Note: the PDK is modified. The flow below ran on IHP SG13G2 with a modified .lib file, in which the cells' delays, pin capacitances and power were randomly rescaled. The results are therefore not those of the original IHP SG13G2. The other PDK files (.lef, .gds, wire RC) are unchanged.

## src/rtl/conv_tile_scheduler.sv

```systemverilog
// -----------------------------------------------------------------------------
// conv_tile_scheduler
//
// Walks one convolution layer as an M x N x K grid of tiles and hands each
// tile to the systolic-array controller over a start/ready handshake. The walk
// order is K fastest, then N, then M. The current indices and the accumulator
// qualifiers stay stable for the whole lifetime of each tile so the address
// generators and the accumulator can use them directly.
//
// Optional feature (macro TILE_SCHED_PERF_EN):
//   Adds perf_busy_cycles / perf_stall_cycles. Both clear on config accept and
//   on reset, saturate at all-ones and hold after the layer completes. With
//   the macro undefined there are no extra ports and no counter logic.
//
// Ports:
//   clk, rst             system clock, synchronous active-high reset
//   cfg_valid/cfg_ready  layer config handshake (accepted only while idle)
//   cfg_m/n/k_tiles      tile counts for the layer (unsigned, CNT_W bits)
//   ctrl_start           one-cycle start pulse to the array controller
//   ctrl_ready           controller idle level
//   tile_m/n/k           current tile indices
//   acc_clr              current tile is the first K tile
//   acc_wb               current tile is the last K tile
//   busy                 layer in progress
//   layer_done           one-cycle pulse when the layer completes
//   perf_busy_cycles     (optional) cycles with busy=1
//   perf_stall_cycles    (optional) cycles waiting in ISSUE with ctrl_ready=0
// -----------------------------------------------------------------------------
module conv_tile_scheduler #(
    parameter int unsigned CNT_W = 8
) (
    input  logic             clk,
    input  logic             rst,
    input  logic             cfg_valid,
    output logic             cfg_ready,
    input  logic [CNT_W-1:0] cfg_m_tiles,
    input  logic [CNT_W-1:0] cfg_n_tiles,
    input  logic [CNT_W-1:0] cfg_k_tiles,
    output logic             ctrl_start,
    input  logic             ctrl_ready,
    output logic [CNT_W-1:0] tile_m,
    output logic [CNT_W-1:0] tile_n,
    output logic [CNT_W-1:0] tile_k,
    output logic             acc_clr,
    output logic             acc_wb,
    output logic             busy,
    output logic             layer_done
`ifdef TILE_SCHED_PERF_EN
    ,
    output logic [31:0]      perf_busy_cycles,
    output logic [31:0]      perf_stall_cycles
`endif
);

    localparam logic [CNT_W-1:0] CntZero = '0;
    localparam logic [CNT_W-1:0] CntOne  = {{(CNT_W-1){1'b0}}, 1'b1};

    typedef enum logic [2:0] {
        StIdle,
        StIssue,
        StWaitAck,
        StWaitDone,
        StNext,
        StDone
    } state_e;

    state_e           state_q, state_d;

    // Counts latched at accept; all index compares use these, never cfg_*.
    logic [CNT_W-1:0] m_cnt_q, m_cnt_d;
    logic [CNT_W-1:0] n_cnt_q, n_cnt_d;
    logic [CNT_W-1:0] k_cnt_q, k_cnt_d;

    logic [CNT_W-1:0] tile_m_q, tile_m_d;
    logic [CNT_W-1:0] tile_n_q, tile_n_d;
    logic [CNT_W-1:0] tile_k_q, tile_k_d;

    logic             cfg_accept;
    logic             cfg_has_zero;
    logic             m_last;
    logic             n_last;
    logic             k_last;
    logic             layer_last;

    // -------------------------------------------------------------------------
    // Decode helpers
    // -------------------------------------------------------------------------
    assign cfg_accept   = (state_q == StIdle) && cfg_valid;
    assign cfg_has_zero = (cfg_m_tiles == CntZero) || (cfg_n_tiles == CntZero) ||
                          (cfg_k_tiles == CntZero);

    // Latched counts are never zero while tiles are being walked, so count-1
    // cannot underflow in the states where these matter.
    assign m_last     = (tile_m_q == (m_cnt_q - CntOne));
    assign n_last     = (tile_n_q == (n_cnt_q - CntOne));
    assign k_last     = (tile_k_q == (k_cnt_q - CntOne));
    assign layer_last = m_last && n_last && k_last;

    // -------------------------------------------------------------------------
    // State and datapath registers
    // -------------------------------------------------------------------------
    always_ff @(posedge clk) begin
        if (rst) begin
            state_q  <= StIdle;
            m_cnt_q  <= '0;
            n_cnt_q  <= '0;
            k_cnt_q  <= '0;
            tile_m_q <= '0;
            tile_n_q <= '0;
            tile_k_q <= '0;
        end else begin
            state_q  <= state_d;
            m_cnt_q  <= m_cnt_d;
            n_cnt_q  <= n_cnt_d;
            k_cnt_q  <= k_cnt_d;
            tile_m_q <= tile_m_d;
            tile_n_q <= tile_n_d;
            tile_k_q <= tile_k_d;
        end
    end

    // -------------------------------------------------------------------------
    // Next-state, index walk and start pulse
    // -------------------------------------------------------------------------
    always_comb begin
        state_d    = state_q;
        m_cnt_d    = m_cnt_q;
        n_cnt_d    = n_cnt_q;
        k_cnt_d    = k_cnt_q;
        tile_m_d   = tile_m_q;
        tile_n_d   = tile_n_q;
        tile_k_d   = tile_k_q;
        ctrl_start = 1'b0;

        unique case (state_q)
            StIdle: begin
                if (cfg_valid) begin
                    m_cnt_d  = cfg_m_tiles;
                    n_cnt_d  = cfg_n_tiles;
                    k_cnt_d  = cfg_k_tiles;
                    tile_m_d = '0;
                    tile_n_d = '0;
                    tile_k_d = '0;
                    // An empty grid still completes with a done pulse.
                    state_d  = cfg_has_zero ? StDone : StIssue;
                end
            end

            StIssue: begin
                // Start only when the controller is idle; otherwise stall here.
                if (ctrl_ready) begin
                    ctrl_start = 1'b1;
                    state_d    = StWaitAck;
                end
            end

            StWaitAck: begin
                // Controller drops ready once it has taken the tile.
                if (!ctrl_ready) begin
                    state_d = StWaitDone;
                end
            end

            StWaitDone: begin
                if (ctrl_ready) begin
                    state_d = StNext;
                end
            end

            StNext: begin
                if (layer_last) begin
                    // Indices left on the final tile.
                    state_d = StDone;
                end else begin
                    state_d = StIssue;
                    if (!k_last) begin
                        tile_k_d = tile_k_q + CntOne;
                    end else begin
                        tile_k_d = '0;
                        if (!n_last) begin
                            tile_n_d = tile_n_q + CntOne;
                        end else begin
                            tile_n_d = '0;
                            tile_m_d = tile_m_q + CntOne;
                        end
                    end
                end
            end

            StDone: begin
                state_d = StIdle;
            end

            default: begin
                state_d = StIdle;
            end
        endcase
    end

    // -------------------------------------------------------------------------
    // Outputs
    // -------------------------------------------------------------------------
    assign busy       = (state_q != StIdle);
    assign cfg_ready  = !busy;
    assign layer_done = (state_q == StDone);
    assign tile_m     = tile_m_q;
    assign tile_n     = tile_n_q;
    assign tile_k     = tile_k_q;
    assign acc_clr    = busy && (tile_k_q == CntZero);
    assign acc_wb     = busy && k_last;

`ifdef TILE_SCHED_PERF_EN
    // -------------------------------------------------------------------------
    // Performance counters
    // -------------------------------------------------------------------------
    logic [31:0] perf_busy_q;
    logic [31:0] perf_stall_q;
    logic        stall_cycle;

    assign stall_cycle = (state_q == StIssue) && !ctrl_ready;

    always_ff @(posedge clk) begin
        if (rst || cfg_accept) begin
            perf_busy_q  <= '0;
            perf_stall_q <= '0;
        end else begin
            if (busy && (perf_busy_q != '1)) begin
                perf_busy_q <= perf_busy_q + 32'd1;
            end
            if (stall_cycle && (perf_stall_q != '1)) begin
                perf_stall_q <= perf_stall_q + 32'd1;
            end
        end
    end

    assign perf_busy_cycles  = perf_busy_q;
    assign perf_stall_cycles = perf_stall_q;
`else
    // Accept decode only feeds the optional counters.
    logic unused_cfg_accept;
    assign unused_cfg_accept = cfg_accept;
`endif

endmodule
```

## config.mk

```make
export PLATFORM = ihp-sg13g2
export DESIGN_NAME = conv_tile_scheduler
export DESIGN_NICKNAME = d
export VERILOG_FILES = /design/src/rtl/conv_tile_scheduler.sv
export SDC_FILE = /design/constraint.sdc
export NUM_CORES = 1
export LEC_CHECK = 0
export ABC_AREA = 1
export BUFFER_PORTS_ARGS = -buffer_cell sg13g2_buf_2
export CAP_MARGIN = 20
export CORE_ASPECT_RATIO = 0.9
export CORE_UTILIZATION = 53
export DETAILED_ROUTE_END_ITERATION = 8
export HOLD_SLACK_MARGIN = 0.15
export LIB_FILES = /design/modified/sg13g2_stdcell_typ_1p20V_25C.lib
export PLACE_DENSITY = 0.82
export SLEW_MARGIN = 20
export SYNTH_ARGS = -nofsm -noshare
export SYNTH_HDL_FRONTEND = slang
export SYNTH_SLANG_ARGS = --single-unit
```

## constraint.sdc

```tcl
create_clock -name clk -period 1.1 [get_ports clk]
set_input_delay 0.11 -clock clk [delete_from_list [all_inputs] [get_ports clk]]
set_output_delay 0.11 -clock clk [all_outputs]
set_load 0.005 [all_outputs]
```

## ihp-sg13g2_excerpts/config.mk

```make
# Some lines of ihp-sg13g2/config.mk
# A value set with ?= is a default, which the design's own settings replace.
export DONT_USE_CELLS += \
sg13g2_lgcp_1 \
sg13g2_sighold \
sg13g2_slgcp_1 \
sg13g2_dfrbp_2
export CORE_MARGIN ?= 17.5
export PLACE_DENSITY ?= 0.65
export MIN_ROUTING_LAYER    ?= Metal2
export MAX_ROUTING_LAYER    ?= Metal5
```

## ihp-sg13g2_excerpts/tech.lef

```lef
# Some lines of ihp-sg13g2/lef/sg13g2_tech.lef
LAYER Metal1
  TYPE ROUTING ;
  DIRECTION HORIZONTAL ;
  PITCH 0.42 ;
  WIDTH 0.16 ;
END Metal1
LAYER Metal2
  TYPE ROUTING ;
  DIRECTION VERTICAL ;
  PITCH 0.48 ;
  WIDTH 0.20 ;
END Metal2
LAYER Metal3
  TYPE ROUTING ;
  DIRECTION HORIZONTAL ;
  PITCH 0.42 ;
  WIDTH 0.20 ;
END Metal3
LAYER Metal4
  TYPE ROUTING ;
  DIRECTION VERTICAL ;
  PITCH 0.48 ;
  WIDTH 0.20 ;
END Metal4
LAYER Metal5
  TYPE ROUTING ;
  DIRECTION HORIZONTAL ;
  PITCH 0.42 ;
  WIDTH 0.20 ;
END Metal5
# Some lines of ihp-sg13g2/lef/sg13g2_stdcell.lef
SITE CoreSite
  CLASS CORE ;
  SIZE 0.48 BY 3.78 ;
END CoreSite
```

## ihp-sg13g2_excerpts/setRC.tcl

```tcl
# Some lines of ihp-sg13g2/setRC.tcl
# kohm/um and pF/um, for estimates until the routed wires are extracted.
set_layer_rc -layer Metal2 -resistance 2.53519E-03 -capacitance 1.69121E-04
set_layer_rc -layer Metal3 -resistance 1.54329E-03 -capacitance 1.82832E-04
set_layer_rc -layer Metal4 -resistance 6.31424E-04 -capacitance 1.66454E-04
set_layer_rc -layer Metal5 -resistance 6.84051E-04 -capacitance 8.57431E-05
set_wire_rc -signal -resistance 2.07259E-03 -capacitance 1.73072E-04
set_wire_rc -clock -resistance 2.48603E-03 -capacitance 1.44812E-04
```

## ihp-sg13g2_excerpts/modified/cells.lib

```liberty
/* modified .lib: these are not the original PDK's values */
/* An excerpt, not the whole library; the values are the modified ones that the flow read. Cells:
   for some kinds of gate, the type with the most total area after synthesis. It also covers part of
   the worst setup path after synthesis. Some of that path's arcs have their delay table, with only
   the index points near the path's slews and loads. Of an arc's conditions, only those that set its
   delay on the path are kept. Further tables are examples, with their first few index points only.
   Everything else is left out. */
/* /design/modified/sg13g2_stdcell_typ_1p20V_25C.lib (modified) */
library (sg13g2_stdcell_typ_1p20V_25C) {
  delay_model : table_lookup;
  capacitive_load_unit (1,pf);
  leakage_power_unit : "1pW";
  time_unit : "1ns";
  voltage_unit : "1V";
  nom_voltage : 1.2;
  power_lut_template (POWER_7x7ds1) {
    variable_1 : input_transition_time;
    variable_2 : total_output_net_capacitance;
  }
  lu_table_template (TIMING_DELAY_7x7ds1) {
    variable_1 : input_net_transition;
    variable_2 : total_output_net_capacitance;
  }
  power_lut_template (passive_POWER_7x1ds1) {
    variable_1 : input_transition_time;
  }
  cell (sg13g2_a21oi_1) {
    area : 9.072;
    cell_leakage_power : 183.163;
    pin (Y) {
      direction : "output";
      function : "!((A1*A2)+B1)";
      max_capacitance : 0.3;
      timing () {
        related_pin : "A1";
        timing_sense : negative_unate;
        timing_type : combinational;
        cell_rise (TIMING_DELAY_7x7ds1) {
          index_1 ("0.0186, 0.0966");
          index_2 ("0.001, 0.0234, 0.039");
          values ( \
            "0.0394046, 0.150111, 0.225738", \
            "0.0610242, 0.177376, 0.25336" \
          );
        }
      }
    }
    pin (A1) {
      direction : "input";
      capacitance : 0.00455102;
      rise_capacitance : 0.00450874;
      fall_capacitance : 0.0045933;
    }
    pin (A2) {
      direction : "input";
      capacitance : 0.00460473;
      rise_capacitance : 0.00467469;
      fall_capacitance : 0.00453477;
    }
    pin (B1) {
      direction : "input";
      capacitance : 0.00434622;
      rise_capacitance : 0.00445269;
      fall_capacitance : 0.00423976;
    }
  }
  cell (sg13g2_and2_1) {
    area : 9.072;
    cell_leakage_power : 228.433;
    pin (X) {
      direction : "output";
      function : "(A*B)";
      max_capacitance : 0.3;
      timing () {
        related_pin : "A";
        timing_sense : positive_unate;
        timing_type : combinational;
        cell_rise (TIMING_DELAY_7x7ds1) {
          index_1 ("0.0186, 0.0966, 0.174");
          index_2 ("0.001, 0.0234");
          values ( \
            "0.0656345, 0.133731", \
            "0.0975023, 0.166563", \
            "0.118415, 0.188293" \
          );
        }
      }
    }
    pin (A) {
      direction : "input";
      capacitance : 0.00315277;
      rise_capacitance : 0.00315502;
      fall_capacitance : 0.00315052;
    }
    pin (B) {
      direction : "input";
      capacitance : 0.00314479;
      rise_capacitance : 0.00321098;
      fall_capacitance : 0.0030786;
    }
  }
  cell (sg13g2_buf_1) {
    area : 7.2576;
    cell_leakage_power : 219.531;
    pin (X) {
      direction : "output";
      function : "A";
      max_capacitance : 0.3;
    }
    pin (A) {
      direction : "input";
      capacitance : 0.00239919;
      rise_capacitance : 0.00243029;
      fall_capacitance : 0.00236809;
    }
  }
  cell (sg13g2_buf_8) {
    area : 23.5872;
    pin (X) {
      direction : "output";
      function : "A";
      max_capacitance : 2.4;
      timing () {
        related_pin : "A";
        timing_sense : positive_unate;
        timing_type : combinational;
        cell_rise (TIMING_DELAY_7x7ds1) {
          index_1 ("0.0186, 0.0966, 0.174");
          index_2 ("0.001, 0.1872");
          values ( \
            "0.0486072, 0.111979", \
            "0.0815003, 0.145895", \
            "0.1029, 0.169003" \
          );
        }
      }
    }
    pin (A) {
      direction : "input";
      capacitance : 0.00907973;
      rise_capacitance : 0.00923138;
      fall_capacitance : 0.00892808;
    }
  }
  cell (sg13g2_dfrbpq_1) {
    area : 48.9888;
    cell_leakage_power : 724.933;
    pin (Q) {
      direction : "output";
      function : "IQ";
      max_capacitance : 0.3;
      timing () {
        related_pin : "CLK";
        timing_sense : non_unate;
        timing_type : rising_edge;
        cell_fall (TIMING_DELAY_7x7ds1) {
          index_1 ("0.0186, 0.0966");
          index_2 ("0.001, 0.0234");
          values ( \
            "0.111085, 0.150565", \
            "0.138164, 0.177734" \
          );
        }
      }
    }
    pin (CLK) {
      direction : "input";
      capacitance : 0.00362828;
      rise_capacitance : 0.00388985;
      fall_capacitance : 0.00332312;
      internal_power () {
        rise_power (passive_POWER_7x1ds1) {
          index_1 ("0.0186, 0.0966");
          values ( \
            "0.0169016, 0.0163106" \
          );
        }
      }
    }
    pin (D) {
      direction : "input";
      capacitance : 0.0018597;
      rise_capacitance : 0.00184648;
      fall_capacitance : 0.00187293;
    }
    pin (RESET_B) {
      direction : "input";
      capacitance : 0.00666352;
      rise_capacitance : 0.00667653;
      fall_capacitance : 0.00665268;
    }
    ff (IQ,IQN) {
      clear : "RESET_B'";
      clocked_on : "CLK";
      next_state : "D";
    }
  }
  cell (sg13g2_inv_1) {
    area : 5.4432;
    cell_leakage_power : 83.7943;
    pin (Y) {
      direction : "output";
      function : "!(A)";
      max_capacitance : 0.3;
      timing () {
        related_pin : "A";
        timing_sense : negative_unate;
        timing_type : combinational;
        cell_rise (TIMING_DELAY_7x7ds1) {
          index_1 ("0.0186, 0.0966");
          index_2 ("0.001, 0.0234, 0.039");
          values ( \
            "0.0195365, 0.0806521, 0.12173", \
            "0.0378417, 0.12101, 0.163725" \
          );
        }
      }
    }
    pin (A) {
      direction : "input";
      capacitance : 0.00378503;
      rise_capacitance : 0.00385334;
      fall_capacitance : 0.00371674;
    }
  }
  cell (sg13g2_nand2_1) {
    area : 7.2576;
    cell_leakage_power : 121.868;
    pin (Y) {
      direction : "output";
      function : "!(A*B)";
      max_capacitance : 0.3;
      internal_power () {
        related_pin : "B";
        rise_power (POWER_7x7ds1) {
          index_1 ("0.0186, 0.0966, 0.174");
          index_2 ("0.001, 0.0234");
          values ( \
            "0.00272377, 0.00292979", \
            "0.00251076, 0.00273971", \
            "0.00267321, 0.0026536" \
          );
        }
      }
    }
    pin (A) {
      direction : "input";
      capacitance : 0.00288593;
      rise_capacitance : 0.00292764;
      fall_capacitance : 0.00284422;
    }
    pin (B) {
      direction : "input";
      capacitance : 0.00297812;
      rise_capacitance : 0.00309603;
      fall_capacitance : 0.0028602;
    }
  }
  cell (sg13g2_nand4_1) {
    area : 10.8864;
    pin (Y) {
      direction : "output";
      function : "!(A*B*C*D)";
      max_capacitance : 0.3;
      timing () {
        related_pin : "A";
        timing_sense : negative_unate;
        timing_type : combinational;
        cell_fall (TIMING_DELAY_7x7ds1) {
          index_1 ("0.0186, 0.0966");
          index_2 ("0.001, 0.0234");
          values ( \
            "0.0411424, 0.170071", \
            "0.0599643, 0.194041" \
          );
        }
      }
    }
    pin (A) {
      direction : "input";
      capacitance : 0.00287103;
      rise_capacitance : 0.00290247;
      fall_capacitance : 0.00283958;
    }
    pin (B) {
      direction : "input";
      capacitance : 0.00301034;
      rise_capacitance : 0.00310698;
      fall_capacitance : 0.00291369;
    }
    pin (C) {
      direction : "input";
      capacitance : 0.00302907;
      rise_capacitance : 0.00313842;
      fall_capacitance : 0.00291972;
    }
    pin (D) {
      direction : "input";
      capacitance : 0.00299934;
      rise_capacitance : 0.00312127;
      fall_capacitance : 0.00287742;
    }
  }
  cell (sg13g2_nor2_1) {
    area : 7.2576;
    cell_leakage_power : 144.287;
    pin (Y) {
      direction : "output";
      function : "!(A+B)";
      max_capacitance : 0.3;
      internal_power () {
        related_pin : "B";
        rise_power (POWER_7x7ds1) {
          index_1 ("0.0186, 0.0966, 0.174");
          index_2 ("0.001, 0.0234, 0.039");
          values ( \
            "0.00272673, 0.00323673, 0.0032398", \
            "0.0026249, 0.00292754, 0.0029709", \
            "0.002813, 0.00290054, 0.00292378" \
          );
        }
      }
    }
    pin (A) {
      direction : "input";
      capacitance : 0.00364882;
      rise_capacitance : 0.00361462;
      fall_capacitance : 0.00368302;
    }
    pin (B) {
      direction : "input";
      capacitance : 0.00350287;
      rise_capacitance : 0.00359132;
      fall_capacitance : 0.00341441;
    }
  }
  cell (sg13g2_nor2_2) {
    area : 10.8864;
    pin (Y) {
      direction : "output";
      function : "!(A+B)";
      max_capacitance : 0.3;
      timing () {
        related_pin : "B";
        timing_sense : negative_unate;
        timing_type : combinational;
        cell_rise (TIMING_DELAY_7x7ds1) {
          index_1 ("0.0186, 0.0966");
          index_2 ("0.001, 0.0234, 0.039, 0.0648");
          values ( \
            "0.0220532, 0.0705152, 0.102932, 0.15603", \
            "0.0366253, 0.0946018, 0.127747, 0.181217" \
          );
        }
      }
    }
    pin (A) {
      direction : "input";
      capacitance : 0.00696398;
      rise_capacitance : 0.00690912;
      fall_capacitance : 0.00701885;
    }
    pin (B) {
      direction : "input";
      capacitance : 0.00672518;
      rise_capacitance : 0.00690134;
      fall_capacitance : 0.00654901;
    }
  }
  cell (sg13g2_o21ai_1) {
    area : 9.072;
    cell_leakage_power : 159.566;
    pin (Y) {
      direction : "output";
      function : "!((A1+A2)*B1)";
      max_capacitance : 0.3;
      timing () {
        related_pin : "A1";
        timing_sense : negative_unate;
        timing_type : combinational;
        cell_rise (TIMING_DELAY_7x7ds1) {
          index_1 ("0.0186, 0.0966");
          index_2 ("0.001, 0.0234");
          values ( \
            "0.0688467, 0.230336", \
            "0.0982087, 0.263713" \
          );
        }
      }
    }
    pin (A1) {
      direction : "input";
      capacitance : 0.00357384;
      rise_capacitance : 0.00367203;
      fall_capacitance : 0.00347566;
    }
    pin (A2) {
      direction : "input";
      capacitance : 0.00354104;
      rise_capacitance : 0.00373919;
      fall_capacitance : 0.00334288;
    }
    pin (B1) {
      direction : "input";
      capacitance : 0.00340221;
      rise_capacitance : 0.0034976;
      fall_capacitance : 0.00330682;
    }
  }
  cell (sg13g2_or2_1) {
    area : 9.072;
    cell_leakage_power : 174.64;
    pin (X) {
      direction : "output";
      function : "(A+B)";
      max_capacitance : 0.3;
      timing () {
        related_pin : "A";
        timing_sense : positive_unate;
        timing_type : combinational;
        cell_rise (TIMING_DELAY_7x7ds1) {
          index_1 ("0.0186, 0.0966, 0.174");
          index_2 ("0.001, 0.0234");
          values ( \
            "0.0620034, 0.134575", \
            "0.102883, 0.176031", \
            "0.129247, 0.20335" \
          );
        }
      }
    }
    pin (A) {
      direction : "input";
      capacitance : 0.00353031;
      rise_capacitance : 0.0035168;
      fall_capacitance : 0.00354381;
    }
    pin (B) {
      direction : "input";
      capacitance : 0.00328488;
      rise_capacitance : 0.00335901;
      fall_capacitance : 0.00321074;
    }
  }
  cell (sg13g2_tiehi) {
    area : 7.2576;
    cell_leakage_power : 69.0987;
    pin (L_HI) {
      direction : "output";
      function : "1";
    }
  }
  cell (sg13g2_xnor2_1) {
    area : 14.5152;
    cell_leakage_power : 346.685;
    pin (Y) {
      direction : "output";
      function : "!(A^B)";
      max_capacitance : 0.3;
      timing () {
        related_pin : "B";
        timing_sense : positive_unate;
        timing_type : combinational;
        when : "A";
        cell_rise (TIMING_DELAY_7x7ds1) {
          index_1 ("0.0186, 0.0966, 0.174");
          index_2 ("0.001, 0.0234, 0.039");
          values ( \
            "0.0449275, 0.0890314, 0.117285", \
            "0.0662185, 0.111317, 0.139833", \
            "0.0803081, 0.125997, 0.154649" \
          );
        }
      }
      timing () {
        related_pin : "B";
        timing_sense : non_unate;
        timing_type : combinational;
        cell_rise (TIMING_DELAY_7x7ds1) {
          index_1 ("0.0186, 0.0966, 0.174");
          index_2 ("0.001, 0.0234");
          values ( \
            "0.0311124, 0.118939", \
            "0.0497898, 0.142707", \
            "0.0615035, 0.165328" \
          );
        }
      }
    }
    pin (A) {
      direction : "input";
      capacitance : 0.0062964;
      rise_capacitance : 0.00633358;
      fall_capacitance : 0.00625923;
    }
    pin (B) {
      direction : "input";
      capacitance : 0.00569891;
      rise_capacitance : 0.00572276;
      fall_capacitance : 0.00567505;
    }
  }
}
```

(results with the modified .lib)
# Word level (Yosys, flattened, before mapping)
# Cells that the tools add are included.
[word_totals]
reg_bits = 51
in_bits = 28
out_inout_bits = 30
wordCells = 68
[classes]
addsub = 6
n_eq_ne = 15
muxes = 21
reduce_logical = 19
[op_table]
columns = ["op", "count"]
rows = [
  ["2-to-1 mux 8 bit", 9],
  ["one-hot mux 8 bit (2 select lines)", 3],
  ["logical NOT 8 bit", 4],
  ["adder 8 x 1 -> 8 bit, second input constant", 3],
  ["equality test 8 bit", 3],
  ["subtractor 8 x 1 -> 8 bit, second input constant", 3],
  ["2-to-1 mux 3 bit", 6],
  ["one-hot mux 3 bit (5 select lines)", 1],
  ["!= test 2 bit, second input constant", 7],
  ["AND reduction 4 bit", 2],
  ["equality test 3 x 2 -> 1 bit, second input constant", 2],
  ["equality test 3 bit, second input constant", 2],
  ["AND reduction 5 bit", 1],
  ["logical AND 1 bit", 4],
  ["equality test 3 x 1 -> 1 bit, second input constant", 1],
  ["logical NOT 3 bit", 1],
  ["AND reduction 3 bit", 1],
  ["nonzero test 3 bit", 1],
  ["logical OR 1 bit", 2],
  ["2-to-1 mux 1 bit", 2],
  ["AND reduction 2 bit", 1],
  ["nonzero test 2 bit", 1],
  ["logical NOT 1 bit", 1],
]

# Depth between registers and ports, before layout
[logic_depth]
word_depth = 6
depth_mapped = 18
ltp_nobuf = 17

# Worst setup path before layout
# Ideal clock, no wire load.
[synth_timing]
path_type = "reg2reg"
startpoint = "register k_cnt_q[1]"
endpoint = "register tile_m_q[6], in the netlist tile_m[6]"
setup_ns = 0.083
arrival_time_ns = 1.025
t_required_ns = 1.017
path_slack_ns = -0.008
stages_incl_launch_ff = 14
path_buffers = 1
synth_period_minus_slack_ns = 1.108
path_cell_list = "dfrbpq_1 -> nor2_2 -> nand4_1 -> xnor2_1 -> xnor2_1 -> nor2_1 -> nand2_2 -> nor2_2 -> nand2_2 -> nand2_2 -> nor2_2 -> buf_8 -> nand3_1 -> nor2b_1"
[synth_between]
elab_chain_cells = 5
word_cells_on_any_way = 6
cone_classes = "add/sub: 1; eq/ne: 3; reduce/logical: 2"
[synth_rtl]
columns = ["item", "line", "source"]
rows = [
  ["start: declaration", "72", "logic [CNT_W-1:0] k_cnt_q, k_cnt_d;"],
  ["start signal: assignment", "115", "k_cnt_q <= k_cnt_d;"],
  ["subtractor 8 x 1 -> 8 bit (*)", "96", "assign k_last = (tile_k_q == (k_cnt_q - CntOne));"],
  ["equality test 8 bit (*)", "96", ""],
  ["logical AND 1 bit", "97", "assign layer_last = m_last && n_last && k_last;"],
  ["!= test 2 bit (no line)", "-", ""],
  ["AND reduction 5 bit (no line) (*)", "-", ""],
  ["end signal: assignment", "116", "tile_m_q <= tile_m_d;"],
  ["end: declaration", "74", "logic [CNT_W-1:0] tile_m_q, tile_m_d;"],
]
# Mark *: on every way between the ends. The rest lies on a longest branch, timed or not.
# A chain may end at the register's enable or synchronous reset.

# Worst setup path after layout
[layout_timing]
startpoint = "register k_cnt_q[1]"
endpoint = "register tile_k_q[3], in the netlist tile_k[3]"
[layout_between]
elab_chain_cells = 5
word_cells_on_any_way = 8
cone_classes = "add/sub: 1; eq/ne: 2; mux: 3; reduce/logical: 2"
[layout_rtl]
columns = ["item", "line", "source"]
rows = [
  ["subtractor 8 x 1 -> 8 bit (*)", "96", ""],
  ["equality test 8 bit (*)", "96", ""],
  ["2-to-1 mux 8 bit or logical AND 1 bit (tied branches)", "176, 97", ""],
  ["2-to-1 mux 8 bit or != test 2 bit (tied branches)", "-", ""],
  ["one-hot mux 8 bit (2 select lines) or AND reduction 3 bit (tied branches)", "-", ""],
  ["end signal: assignment", "118", "tile_k_q <= tile_k_d;"],
  ["end: declaration", "76", "logic [CNT_W-1:0] tile_k_q, tile_k_d;"],
]
# Mark *: on every way between the ends. The rest lies on a longest branch, timed or not. The select of a mux whose other input is x is not followed.

# Use of the excerpt's cells after synthesis
[synth_cells_by_type]
columns = ["lib_cell", "count", "total_area_um2"]
rows = [
  ["dfrbpq_1", 51, 2498.4],
  ["nand2_1", 97, 704.0],
  ["nor2_1", 58, 420.9],
  ["xnor2_1", 27, 391.9],
  ["inv_1", 66, 359.3],
  ["a21oi_1", 31, 281.2],
  ["o21ai_1", 28, 254.0],
  ["nor2_2", 16, 174.2],
  ["nand4_1", 10, 108.9],
  ["buf_1", 9, 65.3],
  ["buf_8", 2, 47.2],
  ["and2_1", 2, 18.1],
  ["or2_1", 1, 9.1],
  ["tiehi", 1, 7.3],
  ["types not in the excerpt (14)", 105, 1065.0],
  ["total", 504, 6404.8],
]

# Worst setup path after synthesis, arc by arc
# Ideal clock, no wire load.
[synth_launch]
path_type = "reg2reg"
launch_clk_at_ns = 0.0000
[synth_arcs]
columns = ["lib_cell", "pins", "edge_in_out", "input_slew_ns", "fanout", "load_cap_pF", "cell_delay_ns", "t_out_ns"]
rows = [
  ["dfrbpq_1", "CLK -> Q", "rise -> fall", 0.0000, 4, 0.0229, 0.1432, 0.1432],
  ["nor2_2", "B -> Y", "fall -> rise", 0.0556, 5, 0.0202, 0.0744, 0.2175],
  ["nand4_1", "A -> Y", "rise -> fall", 0.0738, 4, 0.0185, 0.1579, 0.3754],
  ["xnor2_1", "B -> Y", "fall -> rise", 0.1690, 2, 0.0114, 0.1088, 0.4842],
  ["xnor2_1", "B -> Y", "rise -> rise", 0.0942, 1, 0.0036, 0.0708, 0.5550],
  ["nor2_1", "A -> Y", "rise -> fall", 0.0474, 1, 0.0055, 0.0331, 0.5882],
  ["nand2_2", "B -> Y", "fall -> rise", 0.0236, 3, 0.0162, 0.0348, 0.6230],
  ["nor2_2", "A -> Y", "rise -> fall", 0.0336, 1, 0.0055, 0.0246, 0.6475],
  ["nand2_2", "A -> Y", "fall -> rise", 0.0161, 2, 0.0086, 0.0221, 0.6696],
  ["nand2_2", "A -> Y", "rise -> fall", 0.0225, 7, 0.0299, 0.0670, 0.7366],
  ["nor2_2", "B -> Y", "fall -> rise", 0.0736, 7, 0.0274, 0.0959, 0.8325],
  ["buf_8", "A -> X", "rise -> rise", 0.0948, 10, 0.0559, 0.0997, 0.9322],
  ["nand3_1", "A -> Y", "rise -> fall", 0.0381, 1, 0.0027, 0.0437, 0.9760],
  ["nor2b_1", "B_N -> Y", "fall -> fall", 0.0365, 1, 0.0019, 0.0488, 1.0247],
]
[synth_path_end]
arrival_time_ns = 1.0247
t_required_ns = 1.0166
path_slack_ns = -0.0082

(results with the modified .lib)
==> impl_metrics.env <==
export IMPL_vdd_drop_max_v=0.02259
export IMPL_rsz0062_at_grt="true"
export IMPL_numClockSinks=51
export IMPL_clock_path_buffers=2
export IMPL_ios=58
export IMPL_drtAntennaViolNets=0
export IMPL_endpoint_kind="register"
export IMPL_ys_flop_type="dfrbpq_1"
export IMPL_hold_viol_final=0
export IMPL_grt_antenna_before_repair=0
export IMPL_vias=3813
export IMPL_p_comb_frac=0.483
export IMPL_grt_pass1_wl_um=22760
export IMPL_cts_root_buf="buf_4"
export IMPL_wl_per_cell_um=20.35
export IMPL_antenna_cells=0
export IMPL_relSlewSlack=0.9105
export IMPL_synth_warnings=1
export IMPL_ys_types=28
export IMPL_ys_ff_latch=51
export IMPL_fin_skew_ns=0.004194
export IMPL_place_area_um2=7615
export IMPL_die_x_um=150.9
export IMPL_pre_cts_ws_ns=-0.06138
export IMPL_num_tap_cells=0
export IMPL_violations="setup timing"
export IMPL_drv_slew=0
export IMPL_finalPower_mw=12.38
export IMPL_ys_seq_area_frac=0.3901
export IMPL_routed_wl_um=14390
export IMPL_grt_pass1_vias=3700
export IMPL_cts_tree="done"
export IMPL_syn_inst=504
export IMPL_critical_path_required_ns=1.22
export IMPL_core_um2=11760
export IMPL_die_area_um2=21020
export IMPL_dr_pass1_iters=4
export IMPL_p_leak_nw=359.8
export IMPL_hold_class="in2reg"
export IMPL_p_seq_frac=0.435
export IMPL_drv_fanout=0
export IMPL_path_clk_slew_ns=0.05
export IMPL_layout_drive_gt1_share=0.2178
export IMPL_via_per_inst=5.393
export IMPL_grt_usage=0.09288
export IMPL_setup_violations_final=23
export IMPL_crit_path_start_kind="register"
export IMPL_min_period_ns=1.208
export IMPL_switchingPower_mw=3.521
export IMPL_netlist_area_um2=6405
export IMPL_design_area_um2=8495
export IMPL_worstPathArrival_ns=1.33
export IMPL_criticalPathCategory="reg2reg"
export IMPL_finalWeightedCongestion=0.5098
export IMPL_dp_hpwl_um=11040
export IMPL_grt_overflow_total=0
export IMPL_start_util=0.5448
export IMPL_numCtsBuffers=9
export IMPL_area_growth_pct=32.63
export IMPL_fmax_ghz=0.8281
export IMPL_fp_dieH_um=139.3
export IMPL_drc=0
export IMPL_status="finished, violations left"
export IMPL_tightest_slew_ns=0.2245
export IMPL_cap_violations=0
export IMPL_rows=27
export IMPL_finalSetupTns_ns=-1.610
export IMPL_grt_max_degree=9
export IMPL_p_per_area_nw_per_um2=1457
export IMPL_clockPowerShare=0.083
export IMPL_drt_iter0_drc=314
export IMPL_crit_fanout=5
export IMPL_layout_commonest_cell="nand2_1"
export IMPL_period_share=1.098
export IMPL_switching_share=0.2845
export IMPL_synth_avg_cell_area_um2=12.71
export IMPL_htreeDepth=3
export IMPL_p_int_mw=8.855
export IMPL_mostFrequentLayoutCells="nand2_1 (83), inv_1 (67), buf_2 (66), buf_1 (54), nor2_1 (53)"
export IMPL_nets=732
export IMPL_layout_setup_ws_ns=-0.1075
export IMPL_io_buffers=57
export IMPL_fin_util=0.7225
export IMPL_clk_latency_ns=0.21
-- cell usage after synthesis (7+ instances only) --
master,instances,area share
nor2b_1,26,0.037
nand3_1,29,0.041
nor2_2,16,0.027
nor3_1,15,0.021
dfrbpq_1,51,0.39
buf_1,9,0.010
nor2_1,58,0.066
nand4_1,10,0.017
xor2_1,7,0.016
inv_1,66,0.056
a21oi_1,31,0.044
o21ai_1,28,0.040
xnor2_1,27,0.061
nand2_1,97,0.11
-- worst paths after layout --
check,startpoint,endpoint,slack (ns),cells past startpoint
setup / recovery,k_cnt_q[1],tile_k[3],-0.11,16
hold / removal,cfg_valid,state_q[0],0.19,5
setup reg to reg,k_cnt_q[1],tile_k[3],-0.11,16
hold reg to reg,tile_n[3],tile_n[3],0.23,2
-- power by group through the flow --
stage	clock [mW]	combinational (mW)	sequential (mW)
after floorplan	0	3.69	5.38
after global placement	0	4.95	5.42
after detailed placement	0	5.13	5.43
after CTS	1.03	5.62	5.38
after global routing	1.11	6.44	5.43
final	1.02	5.97	5.38
-- layer usage --
layer   vias up  routed length [µm]  GRT usage
Metal5        -                   0          0
Metal4        0                 818   0.001064
Metal3      150                5577     0.1355
Metal2     1684                7993     0.2457
Metal1     1979                   -          -
-- cell type report --
type	instances	area, µm²
clock buffers	9	130.6
clock inverters	5	27.22
fillers	573	3262
inverters	70	399.2
multi-input cells	366	3464
flip-flops and latches	51	2504
tie cells	51	370.1
repair buffers	155	1600
-- repair_timing --
item | in CTS | in global routing
hold buffers | 26 | 0
gates resized for setup | 29 | 19
setup buffers | 8 | 9
hold endpoints to repair | 28 | 0
endpoints found under the setup margin | 22 | 29
pin swaps | 19 | 8
gates cloned | 0 | 0
-- sequential cells by signal, summed over array words and instances (netlist names) --
signal / count
k_cnt_q: 8
m_cnt_q: 8
n_cnt_q: 8
tile_k: 8
tile_m: 8
tile_n: 8
state_q: 3
-- critical path, stage by stage (launching register included) --
cell,delay [ns]
dfrbpq_2,0.14
nor2_2,0.08
nand4_1,0.08
buf_4,0.09
nor2_2,0.07
nand2_2,0.05
nand3_1,0.04
buf_1,0.07
nand3_1,0.05
nor2_1,0.06
nand2_1,0.05
nor2_2,0.05
nor2b_2,0.03
nand2_2,0.04
buf_8,0.06
nand2_2,0.08
nor3_2,0.07
-- metrics by stage --
stage	instances	hold slack (ns)
final	707	0.1935
after CTS	701	0.1663
after floorplan	554	0.1499
after global placement	653	0.2225
after global routing	707	0.1885
after detailed placement	653	0.2257
-- logic make-up after synthesis --
family | synth area share
AOI/OAI and AO/OA | 0.08526
other | 0.001133
and+or+nand+nor | 0.3586
buffers and inverters | 0.08782
DFF | 0.3901
xor gates and xnor gates | 0.07705
Note: power is estimated with default switching activity, not from simulation.
